File: src/rtl/div_sequencer_pkg.sv
// Shared definitions for the iterative divider sequencer: bus widths,
// state encodings, handshake constants and the divide aluop codes.
package div_sequencer_pkg;

  localparam int RegBus       = 32;
  localparam int DoubleRegBus = 64;

  localparam logic RstEnable = 1'b1;

  // State encodings
  localparam logic [1:0] DivFree   = 2'b00;
  localparam logic [1:0] DivByZero = 2'b01;
  localparam logic [1:0] DivOn     = 2'b10;
  localparam logic [1:0] DivEnd    = 2'b11;

  // Request / result handshake levels
  localparam logic DivStart          = 1'b1;
  localparam logic DivStop           = 1'b0;
  localparam logic DivResultReady    = 1'b1;
  localparam logic DivResultNotReady = 1'b0;

  // Aluop codes that route an instruction to this unit
  localparam logic [7:0] DIV_OP  = 8'b0001_1010;
  localparam logic [7:0] DIVU_OP = 8'b0001_1011;

  typedef enum logic [1:0] {
    ST_IDLE   = DivFree,
    ST_BYZERO = DivByZero,
    ST_RUN    = DivOn,
    ST_DONE   = DivEnd
  } div_state_e;

  // Two's-complement magnitude for signed operands, raw value otherwise.
  function automatic logic [RegBus-1:0] magnitude(input logic sg,
                                                  input logic [RegBus-1:0] v);
    return (sg && v[RegBus-1]) ? (~v + 32'd1) : v;
  endfunction

endpackage

File: src/rtl/div_sequencer.sv
// div_sequencer: 32-step restoring divider controller for DIV/DIVU.
// Returns {remainder, quotient} and requests a pipeline stall while busy.
// Build option DIV_BYZERO_FAST_EN: a zero divisor completes in one clock
// with a zero result instead of iterating through RUN.
//
// Handshake: execute holds start_in high until it has consumed the result;
// ready_out rises once the result is valid and stays high until start_in
// drops, at which point result_out clears and the unit returns to IDLE.
module div_sequencer
  import div_sequencer_pkg::*;
(
  input  logic                    clk,
  input  logic                    rst,
  input  logic                    signed_div_in,
  input  logic [RegBus-1:0]       src1_data_in,
  input  logic [RegBus-1:0]       src2_data_in,
  input  logic                    start_in,
  input  logic                    annul_in,
  output logic [DoubleRegBus-1:0] result_out,
  output logic                    ready_out,
  output logic                    stall_req_out
);

  div_state_e              state_q, state_d;
  logic [5:0]              cnt_q, cnt_d;
  logic [64:0]             partial_q, partial_d;
  logic [RegBus-1:0]       divisor_q, divisor_d;
  logic                    dvd_neg_q, dvd_neg_d;
  logic                    dvs_neg_q, dvs_neg_d;
  logic                    signed_q, signed_d;
  logic [DoubleRegBus-1:0] result_d;
  logic                    ready_d;

  logic [32:0]       diff;
  logic [RegBus-1:0] quot;
  logic [RegBus-1:0] rem;
  logic [RegBus-1:0] quot_fix;
  logic [RegBus-1:0] rem_fix;

  assign stall_req_out = start_in & ~ready_out;

  // State and datapath registers; reset overrides everything.
  always_ff @(posedge clk) begin
    if (rst == RstEnable) begin
      state_q    <= ST_IDLE;
      cnt_q      <= '0;
      partial_q  <= '0;
      divisor_q  <= '0;
      dvd_neg_q  <= 1'b0;
      dvs_neg_q  <= 1'b0;
      signed_q   <= 1'b0;
      result_out <= '0;
      ready_out  <= DivResultNotReady;
    end else begin
      state_q    <= state_d;
      cnt_q      <= cnt_d;
      partial_q  <= partial_d;
      divisor_q  <= divisor_d;
      dvd_neg_q  <= dvd_neg_d;
      dvs_neg_q  <= dvs_neg_d;
      signed_q   <= signed_d;
      result_out <= result_d;
      ready_out  <= ready_d;
    end
  end

  // Next-state, iteration step and sign fixup.
  always_comb begin
    state_d   = state_q;
    cnt_d     = cnt_q;
    partial_d = partial_q;
    divisor_d = divisor_q;
    dvd_neg_d = dvd_neg_q;
    dvs_neg_d = dvs_neg_q;
    signed_d  = signed_q;
    result_d  = result_out;
    ready_d   = ready_out;

    // Trial subtraction of the divisor from the upper partial remainder.
    diff = {1'b0, partial_q[63:32]} - {1'b0, divisor_q};

    quot     = partial_q[31:0];
    rem      = partial_q[64:33];
    quot_fix = (signed_q && (dvd_neg_q ^ dvs_neg_q)) ? (32'd0 - quot) : quot;
    rem_fix  = (signed_q && dvd_neg_q) ? (32'd0 - rem) : rem;

    case (state_q)
      ST_IDLE: begin
        if (start_in == DivStart && !annul_in) begin
`ifdef DIV_BYZERO_FAST_EN
          if (src2_data_in == '0) begin
            state_d = ST_BYZERO;
          end else
`endif
          begin
            divisor_d = magnitude(signed_div_in, src2_data_in);
            partial_d = {32'b0, magnitude(signed_div_in, src1_data_in), 1'b0};
            dvd_neg_d = src1_data_in[RegBus-1];
            dvs_neg_d = src2_data_in[RegBus-1];
            signed_d  = signed_div_in;
            cnt_d     = '0;
            state_d   = ST_RUN;
          end
        end
      end

`ifdef DIV_BYZERO_FAST_EN
      ST_BYZERO: begin
        if (annul_in) begin
          state_d = ST_IDLE;
        end else begin
          result_d = '0;
          ready_d  = DivResultReady;
          state_d  = ST_DONE;
        end
      end
`endif

      ST_RUN: begin
        if (annul_in) begin
          state_d = ST_IDLE;
        end else if (cnt_q != 6'd32) begin
          if (diff[32]) begin
            partial_d = {partial_q[63:0], 1'b0};
          end else begin
            partial_d = {diff[31:0], partial_q[31:0], 1'b1};
          end
          cnt_d = cnt_q + 6'd1;
        end else begin
          result_d = {rem_fix, quot_fix};
          ready_d  = DivResultReady;
          state_d  = ST_DONE;
        end
      end

      ST_DONE: begin
        if (start_in == DivStop) begin
          result_d = '0;
          ready_d  = DivResultNotReady;
          state_d  = ST_IDLE;
        end
      end

      default: state_d = ST_IDLE;
    endcase
  end

endmodule

File: config.mk
export PLATFORM = asap7
export DESIGN_NAME = div_sequencer
export DESIGN_NICKNAME = d
export VERILOG_FILES = /design/src/rtl/div_sequencer_pkg.sv /design/src/rtl/div_sequencer.sv
export SDC_FILE = /design/constraint.sdc
export NUM_CORES = 1
export LEC_CHECK = 0
export ABC_CLOCK_PERIOD_IN_PS = 460
export CORE_AREA = 1 1 21.5 21.7
export CORNER = BC
export DETAILED_ROUTE_END_ITERATION = 6
export DIE_AREA = 0 0 22.5 22.7
export DONT_BUFFER_PORTS = 1
export MAX_ROUTING_LAYER = M5
export PLACE_DENSITY = 0.72
export SYNTH_ARGS = -nofsm -noshare
export SYNTH_HDL_FRONTEND = slang
export SYNTH_SLANG_ARGS = --single-unit
File: constraint.sdc
# times in ps, capacitances in fF
create_clock -name clk -period 460 [get_ports clk]
set_input_delay 92 -clock clk [delete_from_list [all_inputs] [get_ports clk]]
set_output_delay 92 -clock clk [all_outputs]
set_load 0.5 [all_outputs]
# Yosys cells after proc, flatten, opt, wreduce, memory -nomap -nowiden
# Cells that the tools add are included.
word_totals:
  rom_bits: 0
  ram_bits: 0
  mem_count: 0
  wordCells: 68
  output_inout_bits: 66
  latchBits: 0
  in_bits: 69
  regBits: 173
op_classes:
  add_sub_neg: 6
  magnitude_cmp: 0
  n_reduce_logical: 13
  mux: 26
  n_shift: 0
  mul: 0
  n_bitwise: 5
  div: 0
  n_eq_ne: 9
ops:
  columns: ["operator", "n"]
  rows:
  - ["$mux 65", 4]
  - ["$mux 64", 3]
  - ["$pmux 65 s2", 1]
  - ["$mux 32", 4]
  - ["$pmux 64 s2", 1]
  - ["$add 32x1->32 const B", 2]
  - ["$not 32->32", 2]
  - ["$sub 1x32->32 const A", 2]
  - ["$sub 32x32->33", 1]
  - ["$mux 6", 3]
  - ["$pmux 6 s2", 1]
  - ["$ne 2x2->1 const B", 5]
  - ["$mux 2", 4]
  - ["$reduce_and 4->1", 2]
  - ["$add 6x1->6 const B", 1]
  - ["$ne 6x6->1 const B", 1]
  - ["$pmux 2 s3", 1]
  - ["$logic_and 1x1->1", 5]
  - ["$eq 2x2->1 const B", 2]
  - ["$reduce_bool 2->1", 2]
  - ["$mux 1", 3]
  - ["$ne 3x3->1 const B", 1]
  - ["$reduce_and 3->1", 1]
  - ["$logic_not 2->1", 1]
  - ["6 further kinds", 6]

# Depth between registers and ports, before layout
# Gate-level depths: netlist of the first run.
logic_depth:
  ltp_word: 6
  ltp_mapped: 13
  ltp_nobuf: 11

# Worst setup path after synthesis of the first run
# No wires, ideal clock.
synth_timing:
  path_kind: "input to register"
  startpoint: "in src1_data_in[4]"
  endpoint: "reg partial_q[30]"
  n_path_buf: 0
  arrival_time_ps: 358.3
  setup_time_ps: 15.1
  path_slack_ps: 86.6
  cell_stages: 9
  required_ps: 444.9
  path_cell_list: "OR5x1 OR3x2 OR5x1 OR3x1 OR4x2 OA21x2 XOR2x2 OA211x2 OA21x2"
synth_between:
  elab_chain_cells: 5
synth_lines:
  columns: ["item", "line", "rtl"]
  rows:
  - ["from (decl)", "div_sequencer.sv:15", "input logic [RegBus-1:0] src1_data_in,"]
  - ["$not 32->32", "div_sequencer_pkg.sv:36", "return (sg && v[RegBus-1]) ? (~v + 32'd1) : v;"]
  - ["$add 32x1->32", "div_sequencer_pkg.sv:36", null]
  - ["$mux 32", "div_sequencer_pkg.sv:36", null]
  - ["$mux 65", "div_sequencer.sv:89", "if (start_in == DivStart && !annul_in) begin"]
  - ["$pmux 65 s2", "div_sequencer.sv:87", "case (state_q)"]
  - ["to (signal assigned)", "div_sequencer.sv:57", "partial_q <= partial_d;"]
  - ["to (decl)", "div_sequencer.sv:26", "logic [64:0] partial_q, partial_d;"]
# No other way between the ends. The select of a mux whose other input is x is not followed.
# A chain may end at the register's enable or synchronous reset.

# Final worst setup path of the first run
layout_timing:
  startpoint: "reg partial_q[33]"
  endpoint: "reg result_out[63]"
layout_between:
  elab_chain_cells: 5
layout_lines:
  columns: ["item", "line", "rtl"]
  rows:
  - ["$sub 1x32->32", "div_sequencer.sv:85", "rem_fix = (signed_q && dvd_neg_q) ? (32'd0 - rem) : rem;"]
  - ["$mux 32", "div_sequencer.sv:85", null]
  - ["$mux 64", "div_sequencer.sv:122", "end else if (cnt_q != 6'd32) begin"]
  - ["$mux 64", "div_sequencer.sv:120", "if (annul_in) begin"]
  - ["$pmux 64 s2", "div_sequencer.sv:87", null]
  - ["to (signal assigned)", "div_sequencer.sv:62", "result_out <= result_d;"]
  - ["to (decl)", "div_sequencer.sv:19", "output logic [DoubleRegBus-1:0] result_out,"]
# No other way between the ends. The select of a mux whose other input is x is not followed.

==> metrics.cfg, run 1 <==
[run_status]
status=finished, final reports clean

[global_routing]
grt_use_total_pct=12.6
grt_max_degree=60
grt_pass1_wl_um=6330
grt_overflow=0
first_global_vias=11900

[floorplanning]
rows=76
die_w_um=22.5
core_um2=420
start_util_pct=44.5
die_h_um=22.7
dieArea_um2=511
ios=135

[power]
vdd_drop_max_mv=2.96
p_per_area_nw_per_um2=7750
leakage_uw=0.135

[worst_setup_path]
path_delay_family=simple AND/OR/NAND/NOR gates
path_common_cell=AND5x1
path_buf_inv=0
crit_path_cell_trace=AND5x1 -> AND5x1 -> AND4x1 -> AND3x1 -> AND5x1 -> AND2x2 -> AO21x1 -> XNOR2x2 -> OAI22x1
cp_data_required_time_ps=510
critPathKind=flip-flop to flip-flop
worstPathArrival_ps=387
max_stage_delay_ps=59
start_kind=flip-flop
path_max_fanout=7
slowest_stage=DFFHQNx1
critPathCaptureType=flip-flop

[logic_synthesis]
synth-seq-cells=173
synth_area_leader_cell=DFFHQNx1
synthTopCellsByArea=DFFHQNx1 (27%), XNOR2x2 (13%), AND2x2 (5.7%)
synthCells=1481
synth_nets=1551
synth_cell_types=37
ys_seq_area_share_pct=27.0
syn-cell-area_um2=187
yosys_warnings=1
netlist.area_leader.share_pct=27.0
syn_avg_cell_area_um2=0.126

[sta]
hold_slack_ps=26.2
period_needed_ps=337
fin_crit_sh_pct=73.2
fin_setup_tns_ps=0
slew_viol_final=0
slew-limit-headroom_pct=49.1
tightestPinTransition_ps=163
final_hold_viol_count=0
setup_violations=0
skew_ps=5.20
rsz0062_at_grt=no
max_freq_mhz=2970

[routing]
ant_nets=0
wl_per_cell_um=2.65
route.vias.total=13300
first_pass_iters=4
drc=0
drt-initial-drc-count=417
routed_wl_um=4190
viasPerCell=8.41

[clock_tree]
clk_latency_ps=66
cts_tree=done
path_clk_slew_ps=14
cts_made_buffers=17
htree_levels=4
ctsHoldBuffers=0
clock_sinks=173
cts_resized=0
clockBufferDepth=2
post-cts-setup-buffers=0
cts_root_buf=BUFx4

[cells_and_area]
antennaDiodeCount=0
final_layout_size_suffix_gt1_share_pct=38.5
multi_input_area_um2=124
final_util_pct=45.4
syn_to_final_growth_pct=2.21
fillers=2050
seq_area_um2=50.4
nets=1484
final_area_um2=191

[placed_design]
port_buffers=0
dp_hpwl_um=3170
place.gp.congestion=0.713
placedInstanceArea_um2=185

[run]
maxCapViolCount=0

[hold_path]
hold_class=input pin to flip-flop

## final cells by class
cell class                      instances  share of cell area [%]
Timing Repair Buffer                    8                   0.428
Clock buffer                           21                    2.11
Multi-Input combinational cell       1083                    64.8
Sequential cell                       173                    26.4
Clock inverter                         11                   0.856
Tap cell                              152                    2.32
Inverter                              131                    3.01
## state kept, by name (all words and copies together), names as in the netlist
| register | cells |
|---|---|
| cnt_q | 6 |
| divisor_q | 32 |
| dvd_neg_q | 1 |
| dvs_neg_q | 1 |
| partial_q | 65 |
| ready_out | 1 |
| result_out | 64 |
| signed_q | 1 |
| state_q | 2 |
## synth_stat cells (all sizes together)
cell type,instances
AND2,121
AOI21,20
AO221,4
AOI22,1
AO21,96
AO31,4
OA31,4
NOR3,1
OA21,66
AO32,34
OR2,34
AO211,1
XOR2,31
XNOR2,152
NAND3,7
AO22,12
OA33,2
OA222,1
AND3,49
DFFHQN,173
OAI21,26
OR4,13
OA211,77
NAND2,75
INV,131
AND4,35
OR5,5
AOI211,19
OR3,75
OAI22,65
MAJ,12
NOR2,33
FA,1
AND5,7
BUF,94
## worst reg2reg max path, stage by stage, from the launching register on
cell	delay, ps
DFFHQNx1	59
AND5x1	46
AND5x1	45
AND4x1	32
AND3x1	27
AND5x1	39
AND2x2	23
AO21x1	16
XNOR2x2	26
OAI22x1	10
## worst paths after layout
check / startpoint / endpoint / slack [ps] / cells after the start
setup / recovery: partial_q[33]$_SDFFE_PP0P_ / result_out[63]$_SDFFE_PP0P_ / 123 / 9
hold reg to reg: result_out[25]$_SDFFE_PP0P_ / result_out[25]$_SDFFE_PP0P_ / 36 / 1
setup reg to reg: partial_q[33]$_SDFFE_PP0P_ / result_out[63]$_SDFFE_PP0P_ / 123 / 9
hold / removal: rst / partial_q[55]$_SDFFE_PP0P_ / 26 / 1
## stage by stage
stage / instances / worst slack (ps) / power (uW)
detailed placement: 1547 / 67.9 / 981
finish: 1579 / 123 / 1480
global route: 1579 / 116 / 1510
CTS: 1579 / 123 / 1480
global placement: 1547 / 70.9 / 979
floorplan: 1481 / 86.6 / 959
## routing by layer
layer | part of all wire [%] | track usage (%) | routed length [um] | vias up
M3 | 46 | 18.7 | 1940 | 749
M6 | 0 | - | 0 | 0
M5 | 4.2 | 3.02 | 176 | 0
M1 | - | - | - | 5069
M7 | 0 | - | 0 | -
M2 | 40 | 23.3 | 1690 | 7332
M4 | 9.0 | 2.39 | 378 | 137
## cell usage in the layout (no fill, tap or decap), drive strengths merged, types with 13 or more instances in the layout
master  netlist  final
OR2          34     34
XOR2         31     31
AO21         96     96
NAND2        75     75
AO32         34     34
OAI22        65     65
OA211        77     77
AND2        121    121
OR3          75     75
XNOR2       152    152
AOI21        20     20
INV         131    140
AOI211       19     19
NOR2         33     33
OA21         66     66
DFFHQN      173    173
OR4          13     13
AND4         35     35
BUF          94     29
AND3         49     49
OAI21        26     26
## report_power, final
part	total [uW]	internal (uW)	leakage, uW	switching (uW)
clock	514	263	0.00479	250
combinational	337	187	0.102	150
sequential	628	592	0.0284	35.8
## cell families after synthesis
logic type | share of synthesized area, %
compound gates | 27.4
flops | 27.0
xor+xnor | 15.7
simple gates | 22.2
fa+ha+maj | 0.953
buf+inv | 6.74
No activity file was read; power rests on OpenSTA's default activity.
==> inputs of run 2 (changes only) <==
--- a/config.mk
+++ b/config.mk
@@ -5,7 +5,7 @@
 export SDC_FILE = /design/constraint.sdc
 export NUM_CORES = 1
 export LEC_CHECK = 0
-export ABC_CLOCK_PERIOD_IN_PS = 460
+export ABC_CLOCK_PERIOD_IN_PS = 340
 export CORE_AREA = 1 1 21.5 21.7
 export CORNER = BC
 export DETAILED_ROUTE_END_ITERATION = 6
==> constraint.sdc (replaced) <==
# times in ps, capacitances in fF
create_clock -name clk -period 340 [get_ports clk]
set_input_delay 68 -clock clk [delete_from_list [all_inputs] [get_ports clk]]
set_output_delay 68 -clock clk [all_outputs]
set_load 0.5 [all_outputs]
==> metrics.cfg, run 2 (synthesized netlist as in run 1, its figures left out) <==
[cells_and_area]
syn_to_final_growth_pct=4.49
layout_commonest_cell=DFFHQNx1
final_cells=1617  ; +2.4%
largest_reg_flops=65  ; unchanged
antennaDiodeCount=0  ; unchanged
fillers=2054  ; +0.20%
largestRegisters=partial_q: 65 flops, result_out: 64 flops, divisor_q: 32 flops
largest_register=partial_q
final_layout_size_suffix_gt1_share_pct=40.1  ; +1.6 points
final_util_pct=46.4  ; +1.0 points
nets=1522  ; +2.6%
layout_common_cells=DFFHQNx1 (173), XNOR2x2 (152), INVx1 (130)

[clock_tree]
htree_levels=4  ; unchanged
path_clk_slew_ps=17  ; +3 ps
cts_made_buffers=17  ; unchanged
clock_sinks=173  ; unchanged
post-cts-setup-buffers=0  ; unchanged
cts_root_buf=BUFx4
cts_resized=0  ; unchanged
cts_tree=done
clk_latency_ps=67  ; about the same
clockBufferDepth=2  ; unchanged
ctsHoldBuffers=0  ; unchanged

[hold_path]
min-delay-start=src2_data_in[14]
hold_class=input pin to flip-flop

[power]
p_total_uw=2030  ; +37%
vdd_drop_max_mv=4.25  ; +43%
p_per_area_nw_per_um2=10400  ; +34%
leakage_uw=0.140  ; +3.9%

[worst_setup_path]
worstPathArrival_ps=367  ; -20 ps
path_max_fanout=5  ; -2
start_kind=flip-flop
critPathLaunch=partial_q[36]$_SDFFE_PP0P_
critPathCaptureType=flip-flop
cp_data_required_time_ps=392  ; -118 ps
r2r-start=partial_q[36]$_SDFFE_PP0P_
critPathKind=flip-flop to flip-flop

[routing]
drt-initial-drc-count=290  ; -30%
first_pass_iters=6  ; +2
viasPerCell=8.37  ; -0.56%
ant_nets=0  ; unchanged
wl_per_cell_um=2.69  ; +1.5%
routed_wl_um=4350  ; +4.0%
route.vias.total=13500  ; +1.8%
drc=0  ; unchanged

[global_routing]
grt_overflow=0  ; unchanged
busiest_layer=M2
use_m4_pct=2.47  ; +0.076 points
grt_max_degree=60  ; unchanged
use_m3_pct=19.6  ; +0.93 points
grt_pass1_wl_um=6610  ; +4.4%
grtUsagem2_pct=24.8  ; +1.4 points
grt_use_total_pct=13.3  ; +0.63 points
first_global_vias=12100  ; +2.2%

[placed_design]
port_buffers=0  ; unchanged
place.gp.congestion=0.723  ; +1.4%
dp.cells=1585  ; +2.5%
dp_hpwl_um=3340  ; +5.5%

[sta]
max_freq_mhz=3180  ; +6.9%
fin_crit_sh_pct=92.6  ; +19 points
setup_violations=0  ; unchanged
final_hold_viol_count=0  ; unchanged
period_needed_ps=315  ; -21.8 ps
skew_ps=5.62  ; +0.419 ps
slew_viol_final=0  ; unchanged
tightestPinTransition_ps=170  ; +6.52 ps
slew-limit-headroom_pct=47.0  ; -2.0 points
rsz0062_at_grt=no

[floorplanning]
die_h_um=22.7  ; unchanged
dieArea_um2=511  ; unchanged
die_w_um=22.5  ; unchanged
core_um2=420  ; unchanged
start_util_pct=44.5  ; unchanged
ios=135  ; unchanged
rows=76  ; unchanged

[run_status]
status=finished, final reports clean

[run]
maxCapViolCount=0  ; unchanged

run 2: where the power goes:
part / leakage (uW) / internal (uW) / switching (uW)
Clock: 0.00497 / 361 / 355
Sequential: 0.0284 / 801 / 40.6
Combinational: 0.107 / 260 / 215
run 2: final cells by class:
cell class	count	area [um2]	share of cell area, %
multi-input cells	1083	124	63.4
flip-flops and latches	173	50.4	25.9
inverters	131	5.74	2.94
well taps	152	4.43	2.27
repair buffers	46	4.32	2.21
clock buffers	20	3.99	2.05
clock inverters	12	2.42	1.24
run 2: metrics by stage:
stage                     cell area (um2)  hold WS [ps]  worst slack, ps  TNS (ps)
after global routing                  195          6.91             18.4         0
after detailed placement              189          35.5           -0.521    -0.521
final                                 195          11.2             25.1         0
after CTS                             195          7.98             24.5         0
after floorplan                       187          34.4            -1.75     -3.45
after global placement                189          35.3             1.56         0
run 2: final timing paths:
path                            endpoint  slack, ps  cells past startpoint
max reg2reg  result_out[59]$_SDFFE_PP0P_         25                      9
max          result_out[59]$_SDFFE_PP0P_         25                      9
min           divisor_q[14]$_SDFFE_PP0P_         11                      2
min reg2reg  result_out[57]$_SDFFE_PP0P_         36                      1
run 2: critical path, cell delays in order (launching register included):
cell and delay, ps:
DFFHQNx1 50, AND5x1 43, AND5x1 36, AND4x1 30
AND3x1 27, AND5x1 38, AND2x2 22, AO21x1 16
XNOR2x2 26, OAI22x1 10
run 2: per-layer routing:
metal,wire [um],share of wire (%),vias to the layer above
M7,0,0,-
M3,2010,46,835
M5,167,3.8,0
M6,0,0,0
M2,1760,40,7413
M1,-,-,5145
M4,413,9.5,138
==> inputs of run 3 (changes only) <==
--- a/config.mk
+++ b/config.mk
@@ -8,6 +8,7 @@
 export ABC_CLOCK_PERIOD_IN_PS = 340
 export CORE_AREA = 1 1 21.5 21.7
 export CORNER = BC
+export CTS_BUF_LIST = BUFx8_ASAP7_75t_R
 export DETAILED_ROUTE_END_ITERATION = 6
 export DIE_AREA = 0 0 22.5 22.7
 export DONT_BUFFER_PORTS = 1
==> metrics.cfg, run 3 (synthesized netlist as in run 1, its figures left out) <==
[cells_and_area]
largestRegisters=partial_q: 65 flops, result_out: 64 flops, divisor_q: 32 flops
fillers=2068  ; +0.68%
antennaDiodeCount=0  ; unchanged
final_area_um2=194  ; -0.37%
layout_common_cells=DFFHQNx1 (173), XNOR2x2 (152), INVx1 (131)
syn_to_final_growth_pct=4.11
nets=1522  ; unchanged
final_layout_size_suffix_gt1_share_pct=40.0  ; -0.068 points
layout_commonest_cell=DFFHQNx1
final_util_pct=46.3  ; -0.17 points
largest_reg_flops=65  ; unchanged
largest_register=partial_q

[clock_tree]
clockBufferDepth=2  ; unchanged
cts_made_buffers=17  ; unchanged
clock_sinks=173  ; unchanged
cts_root_buf=BUFx8
post-cts-setup-buffers=0  ; unchanged
htree_levels=4  ; unchanged
cts_resized=0  ; unchanged
path_clk_slew_ps=16  ; about the same
clk_latency_ps=56  ; -11 ps
cts_tree=done
ctsHoldBuffers=0  ; unchanged

[sta]
final_hold_viol_count=0  ; unchanged
slew-limit-headroom_pct=44.8  ; -2.2 points
slew_viol_final=0  ; unchanged
period_needed_ps=319  ; +4.57 ps
max_freq_mhz=3130  ; -1.4%
fin_setup_tns_ps=0  ; unchanged
skew_ps=7.26  ; +1.63 ps
fin_crit_sh_pct=94.0  ; +1.3 points
setup_violations=0  ; unchanged
tightestPinTransition_ps=176  ; +6.98 ps
rsz0062_at_grt=no

[power]
share_comb_of_total_power_pct=24.6  ; +1.2 points
p_clk_share_pct=32.0  ; -3.2 points
intPower_uw=1340  ; -6.1%
netSwitchingFraction_pct=31.0  ; +0.95 points
p_per_area_nw_per_um2=9960  ; -4.4%
p_sw_uw=600  ; -1.8%
leakage_uw=0.139  ; -0.69%
vdd_drop_max_mv=3.80  ; -11%
p_seq_share_pct=43.4  ; +2.0 points

[global_routing]
grt_use_total_pct=13.3  ; about the same
grt_pass1_wl_um=6610  ; -0.12%
first_global_vias=12200  ; +0.082%
grt_max_degree=60  ; unchanged
grt_overflow=0  ; unchanged

[placed_design]
place.gp.congestion=0.723  ; unchanged
port_buffers=0  ; unchanged
dp_hpwl_um=3340  ; unchanged
placedInstanceArea_um2=189  ; unchanged

[worst_setup_path]
critPathKind=flip-flop to flip-flop
start_kind=flip-flop
rr_endpoint=result_out[59]$_SDFFE_PP0P_
r2r-start=partial_q[36]$_SDFFE_PP0P_
worstPathArrival_ps=358  ; -9 ps
reg2reg_slack_ps=21  ; -5 ps
worst_r2r_path_depth=9  ; unchanged
cp_data_required_time_ps=379  ; -13 ps
path_max_fanout=5  ; unchanged
critPathLaunch=partial_q[36]$_SDFFE_PP0P_
critPathCaptureType=flip-flop

[floorplanning]
start_util_pct=44.5  ; unchanged
die_w_um=22.5  ; unchanged
dieArea_um2=511  ; unchanged
die_h_um=22.7  ; unchanged
rows=76  ; unchanged
core_um2=420  ; unchanged
ios=135  ; unchanged

[routing]
first_pass_iters=4  ; -2
drt-initial-drc-count=284  ; -2.1%
routed_wl_um=4350  ; -0.11%
drc=0  ; unchanged
viasPerCell=8.34  ; -0.28%
ant_nets=0  ; unchanged
route.vias.total=13500  ; -0.28%
wl_per_cell_um=2.69  ; -0.11%

[run_status]
status=finished, final reports clean

[hold_path]
hold_depth=2  ; unchanged
min-delay-start=src2_data_in[15]
hold_path_end=divisor_q[15]$_SDFFE_PP0P_
hold_class=input pin to flip-flop

[run]
maxCapViolCount=0  ; unchanged

[run 3: cell types whose count changed in the layout (fill, tap and decap cells not counted), sizes merged]
cell  delta
BUF      -2
INV      +2
[run 3: critical path, cell delays in order, from the launching register on]
cell and delay, ps:
DFFHQNx1 50, AND5x1 43, AND5x1 36, AND4x1 30, AND3x1 27, AND5x1 39
AND2x2 23, AO21x1 16, XNOR2x2 26, OAI22x1 10
[run 3: final cells by class]
cell class	instances	area, um2	area share (%)
multi-input combinational	1083	124	63.7
sequential	173	50.4	26.0
inverter	131	5.74	2.96
tap	152	4.43	2.28
timing repair buffer	46	4.32	2.22
clock buffer	18	3.15	1.62
clock inverter	14	2.55	1.31
[run 3: power by group through the flow]
stage	combinational, uW	clock (uW)	sequential [uW]
floorplan	441	0	856
global placement	470	0	867
detailed placement	473	0	867
CTS	474	623	841
global route	492	646	842
finish	476	619	841
[run 3: per-layer routing]
layer  share of wire (%)  wire, um  GRT usage [%]
M7                     0         0              -
M4                   9.5       414           2.76
M3                    46      2010           19.5
M5                   3.7       162           2.71
M6                     0         0              -
M2                    40      1760           24.8
[run 3: worst max-delay path by stage]
| stage | to |
|---|---|
| 4_1_cts | result_out[61]$_SDFFE_PP0P_ |
| 5_1_grt | result_out[59]$_SDFFE_PP0P_ |
| 3_5_place_dp | partial_q[30]$_SDFFE_PP0P_ |
| 6_report | result_out[59]$_SDFFE_PP0P_ |
| 3_3_place_gp | partial_q[27]$_SDFFE_PP0P_ |
| 2_1_floorplan | partial_q[30]$_SDFFE_PP0P_ |
[run 3: stage by stage]
| stage | hold slack [ps] | power (uW) | worst slack, ps | std cells |
|---|---|---|---|---|
| CTS | 22.8 | 1940 | 25.5 | 1617 |
| detailed placement | 35.5 | 1340 | -0.521 | 1585 |
| global route | 20.4 | 1980 | 16.9 | 1617 |
| finish | 21.5 | 1940 | 20.5 | 1617 |
| global placement | 35.3 | 1340 | 1.56 | 1585 |
| floorplan | 34.4 | 1300 | -1.75 | 1481 |
